### config.mk
export PLATFORM = ihp-sg13g2
export DESIGN_NAME = mem_stage_sram_ctrl
export DESIGN_NICKNAME = d
export VERILOG_FILES = /design/src/rtl/mem_stage_sram_ctrl.sv
export SDC_FILE = /design/constraint.sdc
export NUM_CORES = 1
export LEC_CHECK = 0
export BUFFER_PORTS_ARGS = -buffer_cell sg13g2_buf_1
export CORE_MARGIN = 25
export CORE_UTILIZATION = 50
export CTS_CLUSTER_SIZE = 5
export DETAILED_ROUTE_END_ITERATION = 8
export PLACE_DENSITY = 0.84
export SYNTH_ARGS = -nofsm -noshare
export SYNTH_HDL_FRONTEND = slang
export SYNTH_SLANG_ARGS = --single-unit
### constraint.sdc
create_clock -name clk -period 2.3 [get_ports clk]
set_input_delay 0.345 -clock clk [delete_from_list [all_inputs] [get_ports clk]]
set_output_delay 0.345 -clock clk [all_outputs]
set_load 0.03 [all_outputs]
### src/rtl/mem_stage_sram_ctrl.sv
// MEM-stage data-memory controller: one 32-bit load/store becomes two 16-bit SRAM accesses, low half first.
// Latency: 1 + 2*WAIT_CYCLES frozen cycles (IDLE, LO, HI), then one DONE cycle in which rd_data is valid.
// Backpressure: freeze stalls PC, IF/ID/EXE and MEM stage registers; it drops in DONE so the pipeline advances.
//
// Ports:
//   clk, rst                 rising-edge clock, synchronous active-high reset
//   MEM_R_EN, MEM_W_EN       load / store request (store wins if both set)
//   ALU_Res, Val_Rm          byte address, store data
//   rd_data                  assembled load word, held until the next completed load
//   freeze                   pipeline stall request
//   sram_addr, sram_dq_out, sram_dq_oe, sram_dq_in, sram_we_n   16-bit SRAM bus
//   mem_misalign             misaligned-request flag
// Optional feature macro: MEM_ALIGN_CHECK_EN (reject requests with ALU_Res[1:0] != 0).

module mem_stage_sram_ctrl #(
  parameter int unsigned ADDR_BASE   = 1024,
  parameter int unsigned WAIT_CYCLES = 2
) (
  input  logic        clk,
  input  logic        rst,
  input  logic        MEM_R_EN,
  input  logic        MEM_W_EN,
  input  logic [31:0] ALU_Res,
  input  logic [31:0] Val_Rm,
  output logic [31:0] rd_data,
  output logic        freeze,
  output logic [17:0] sram_addr,
  output logic [15:0] sram_dq_out,
  output logic        sram_dq_oe,
  input  logic [15:0] sram_dq_in,
  output logic        sram_we_n,
  output logic        mem_misalign
);

  localparam int unsigned CW = (WAIT_CYCLES > 1) ? $clog2(WAIT_CYCLES) : 1;
  localparam logic [CW-1:0] CNT_LAST = CW'(WAIT_CYCLES - 1);

  typedef enum logic [1:0] {
    S_IDLE = 2'd0,
    S_LO   = 2'd1,
    S_HI   = 2'd2,
    S_DONE = 2'd3
  } state_t;

  state_t        r_state;
  state_t        w_state_nxt;
  logic [CW-1:0] r_cnt;
  logic [CW-1:0] w_cnt_nxt;

  logic [16:0]   r_idx;
  logic [31:0]   r_data;
  logic          r_is_write;
  logic [15:0]   r_lo;
  logic [31:0]   r_rd_data;

  logic          w_req;
  logic          w_misalign;
  logic          w_start;
  logic          w_cnt_last;
  logic [16:0]   w_idx;

  assign w_req      = MEM_R_EN | MEM_W_EN;
  // Word index wraps modulo 2^17: upper address bits are simply dropped.
  assign w_idx      = 17'((ALU_Res - 32'(ADDR_BASE)) >> 2);
  assign w_cnt_last = (r_cnt == CNT_LAST);

`ifdef MEM_ALIGN_CHECK_EN
  assign w_misalign = w_req & (ALU_Res[1:0] != 2'b00);
`else
  assign w_misalign = 1'b0;
`endif

  assign w_start = w_req & ~w_misalign;
  assign rd_data = r_rd_data;

  // State register
  always_ff @(posedge clk) begin
    if (rst) begin
      r_state <= S_IDLE;
      r_cnt   <= '0;
    end else begin
      r_state <= w_state_nxt;
      r_cnt   <= w_cnt_nxt;
    end
  end

  // Next state and bus outputs; bus is decoded from registered state and latches only.
  always_comb begin
    w_state_nxt  = r_state;
    w_cnt_nxt    = r_cnt;
    sram_addr    = 18'd0;
    sram_dq_out  = 16'd0;
    sram_dq_oe   = 1'b0;
    sram_we_n    = 1'b1;
    freeze       = 1'b0;
    mem_misalign = 1'b0;

    case (r_state)
      S_IDLE: begin
        if (w_start) begin
          w_state_nxt = S_LO;
          w_cnt_nxt   = '0;
        end
      end
      S_LO: begin
        sram_addr   = {r_idx, 1'b0};
        sram_dq_out = r_is_write ? r_data[15:0] : 16'd0;
        sram_dq_oe  = r_is_write;
        sram_we_n   = ~r_is_write;
        if (w_cnt_last) begin
          w_state_nxt = S_HI;
          w_cnt_nxt   = '0;
        end else begin
          w_cnt_nxt = r_cnt + 1'b1;
        end
      end
      S_HI: begin
        sram_addr   = {r_idx, 1'b1};
        sram_dq_out = r_is_write ? r_data[31:16] : 16'd0;
        sram_dq_oe  = r_is_write;
        sram_we_n   = ~r_is_write;
        if (w_cnt_last) begin
          w_state_nxt = S_DONE;
          w_cnt_nxt   = '0;
        end else begin
          w_cnt_nxt = r_cnt + 1'b1;
        end
      end
      S_DONE: begin
        w_state_nxt = S_IDLE;
      end
      default: begin
        w_state_nxt = S_IDLE;
        w_cnt_nxt   = '0;
      end
    endcase

    // A rejected misaligned request must not stall the pipeline; reset forces the stall off.
    if (!rst) begin
      freeze       = w_req & (r_state != S_DONE) & ~((r_state == S_IDLE) & w_misalign);
      mem_misalign = w_misalign;
    end
  end

  // Request latches and load assembly
  always_ff @(posedge clk) begin
    if (rst) begin
      r_idx      <= '0;
      r_data     <= '0;
      r_is_write <= 1'b0;
      r_lo       <= '0;
      r_rd_data  <= '0;
    end else begin
      if ((r_state == S_IDLE) && w_start) begin
        r_idx      <= w_idx;
        r_data     <= Val_Rm;
        r_is_write <= MEM_W_EN;
      end
      if ((r_state == S_LO) && w_cnt_last && !r_is_write) begin
        r_lo <= sram_dq_in;
      end
      if ((r_state == S_HI) && w_cnt_last && !r_is_write) begin
        r_rd_data <= {sram_dq_in, r_lo};
      end
    end
  end

endmodule

==> results.md <==
- Max-fanout violation count: 1
- Initial core utilization: 51.6%
- Register area share after synthesis: about half
- Total CTS buffers: 17
- Antenna violations before repair: 0
- Leakage power: 505 nW
- Critical path type: reg2out
- Die area: 0.0360 mm²
- Reg-to-Reg End: rd_data[25]
- Worst hold start: Val_Rm[21]
- Vias per cell: 5.07
- Setup TNS Final: 0 ps
- CTS Sinks: 101
- Ports: 154
- H-tree depth: 4
- CP arrival: 1620 ps
- Startpoint Class: flop
- Failing checks: max-fanout violations
- Post-Synthesis Cells: 525
- Total Wirelength: 19.4 mm
- Share of the synthesized area in the top cell type: 50.6%
- Worst Clk Skew: 4.97 ps
- Leading cell type in the layout, fill and taps excluded: buf_1
- Gr ovfl total: 0
- Highest net fanout along the worst path: 8
- Most frequent cells in the layout: 191 x buf_1, 101 x dfrbpq_1, 101 x tiehi
- Reg2reg setup slack: 910 ps
- Power, Total: 4.55 mW
- Placed cell count: 775
- Site Rows: 36
- Slew headroom: 89.6%
- Worst skew pair latency: 290 ps
- Synth-to-Final Area Change: 21.3%
- Cell taking the most area after synthesis: dfrbpq_1
- Fraction of layout cells with a size suffix above 1: 24.2%
- Synth warn: 1
- Fin crit share: 85.6%
- VDD IR max: 6160 µV
- WP data required: 1960 ps
- Mean Syn Cell Area: approximately 19 µm²
- First-pass GRT wire length: 30.1 mm
- Final hold vios: 0
- Worst Hold Depth: 3
- Post-synth cell types: 29
- Hold endpoint: r_data[21]
- Overall routing resource usage: 7.28%
- Worst Tran Pin Value: 261 ps
- Worst r2r path cells: 6
- Vias: 4,071
- Worst Hold Class: in2reg
- Core Area: 0.0189 mm²
- Ys flop type: dfrbpq_1
- Metal2 Routed Length: approximately 11 mm
- Fmax: 508 MHz
- Metal4 WL: approximately 460 µm
- R2r startpoint: r_cnt
- Post-route ant nets: 0
- ANT cells: 0
- Number of global-route vias before repair: 4,417
- Die width: 190 µm
- Fin. max-slew vios: 0
- Setup violations, final: 0
- Drt first pass iters: 4
- Gpl congestion: 0.557
- CTS tree: done
- Clock Tree Buf Depth: 2
- Core Util, Final: 62.6%
- DRC viols: 0
- Largest net degree at the start of global routing: 17
- Crit end category: output port
- Die Ht: 190 µm
- Setup Buffers After CTS: 0
- Fin crit period: 1970 ps
- Clk slew on worst S/H paths: 30 ps
- Max cap viols: 0
- DR iter-0 viols: about 230
- Synth Register Bits: 101
- CTS Hold Buffers Added: 0
- Detail Placement HPWL: 16.1 mm
- Root Buffer: buf_8
- Tap Count: 0
- Layout Nets: 878
- Final Non-Filler Cells: 803
- Power Dens Cells: 384 mW/mm²
- Metal3 wire len: 8.07 mm
- Synthesized area: 0.00977 mm²
- Avg WL per Cell: 24.1 µm
- Port Buffers: approximately 140
- Synth top area cells: dfrbpq_1 51%, a21oi_2 11%, nand2_2 10%
- Status: finished, violations left
- RSZ-0062 raised after global routing: no
- Post-CTS resize count: 0
## registers in the layout (all words and copies together), names as in the netlist
name,cells
r_state,2
r_data,32
rd_data,32
r_lo,16
r_cnt,1
r_is_write,1
r_idx,17
## synthesized netlist by cell type, types with 2 or more instances
cell type,count
nor2b_2,5
nor3_1,6
nand2b_1,2
buf_1,11
a21oi_2,75
nand2_1,91
nand2_2,93
buf_2,5
o21ai_1,8
a21oi_1,23
buf_16,8
xnor2_1,4
buf_8,11
nor2_2,2
dfrbpq_1,101
inv_1,2
a22oi_1,17
and2_1,21
nor2b_1,17
buf_4,7
xor2_1,3
nor2_1,6
## worst max-delay path by stage
stage                from         endpoint  slack (ps)  depth (start not counted)
2_1_floorplan  r_state[0]       sram_dq_oe         980                          6
3_3_place_gp   r_state[1]  sram_dq_out[13]         690                          7
3_5_place_dp   r_state[1]  sram_dq_out[14]         640                          7
4_1_cts        r_state[1]  sram_dq_out[14]         310                          7
5_1_grt        r_state[1]  sram_dq_out[11]         200                          7
6_report       r_state[1]  sram_dq_out[10]         330                          7
## metrics by stage
stage | hold WS (ps) | setup slack (ps) | cell area, µm²
6_report | 217 | 331 | 11900
3_3_place_gp | 281 | 688 | 11000
4_1_cts | 201 | 314 | 11900
3_5_place_dp | 282 | 638 | 11000
2_1_floorplan | 273 | 979 | 10500
5_1_grt | 198 | 195 | 11900
## layer usage
metal	vias to the layer above	global-route usage [%]	part of all wire, %
Metal2	1765	18.9	56
Metal1	2240	-	-
Metal5	-	0	0
Metal3	66	10.9	42
Metal4	0	0.246	2.4
## cell type report
| type | instances | area (µm²) |
|---|---|---|
| Fill cell | 993 | 7090 |
| Tie cell | 102 | 740 |
| Multi-Input combinational cell | 378 | 3950 |
| Sequential cell | 101 | 4950 |
| Inverter | 2 | 10.9 |
| Clock inverter | 11 | 59.9 |
| Clock buffer | 17 | 749 |
| Timing Repair Buffer | 192 | 1400 |
## report_power, final
part	switching [mW]	internal (mW)
clock network	0.517	1.05
registers	0.0420	2.51
logic	0.279	0.149
## worst max-delay path, cell delays in order, from the launching register on
cell and delay (ps):
dfrbpq_1 240, nor2b_2 170, buf_1 180, buf_1 180, buf_1 190, a22oi_1 120
nor2b_1 70, buf_1 180
## kinds of logic after synthesis
kind of cell	after synthesis	synth area share [%]
muxes	1	0.186
DFF	101	50.6
AOI/OAI and AO/OA	123	15.9
and+or+nand+nor	247	23.3
xor gates and xnor gates	7	1.04
other	2	0.149
buffers and inverters	44	8.80
No activity file was read; power rests on OpenSTA's default activity.
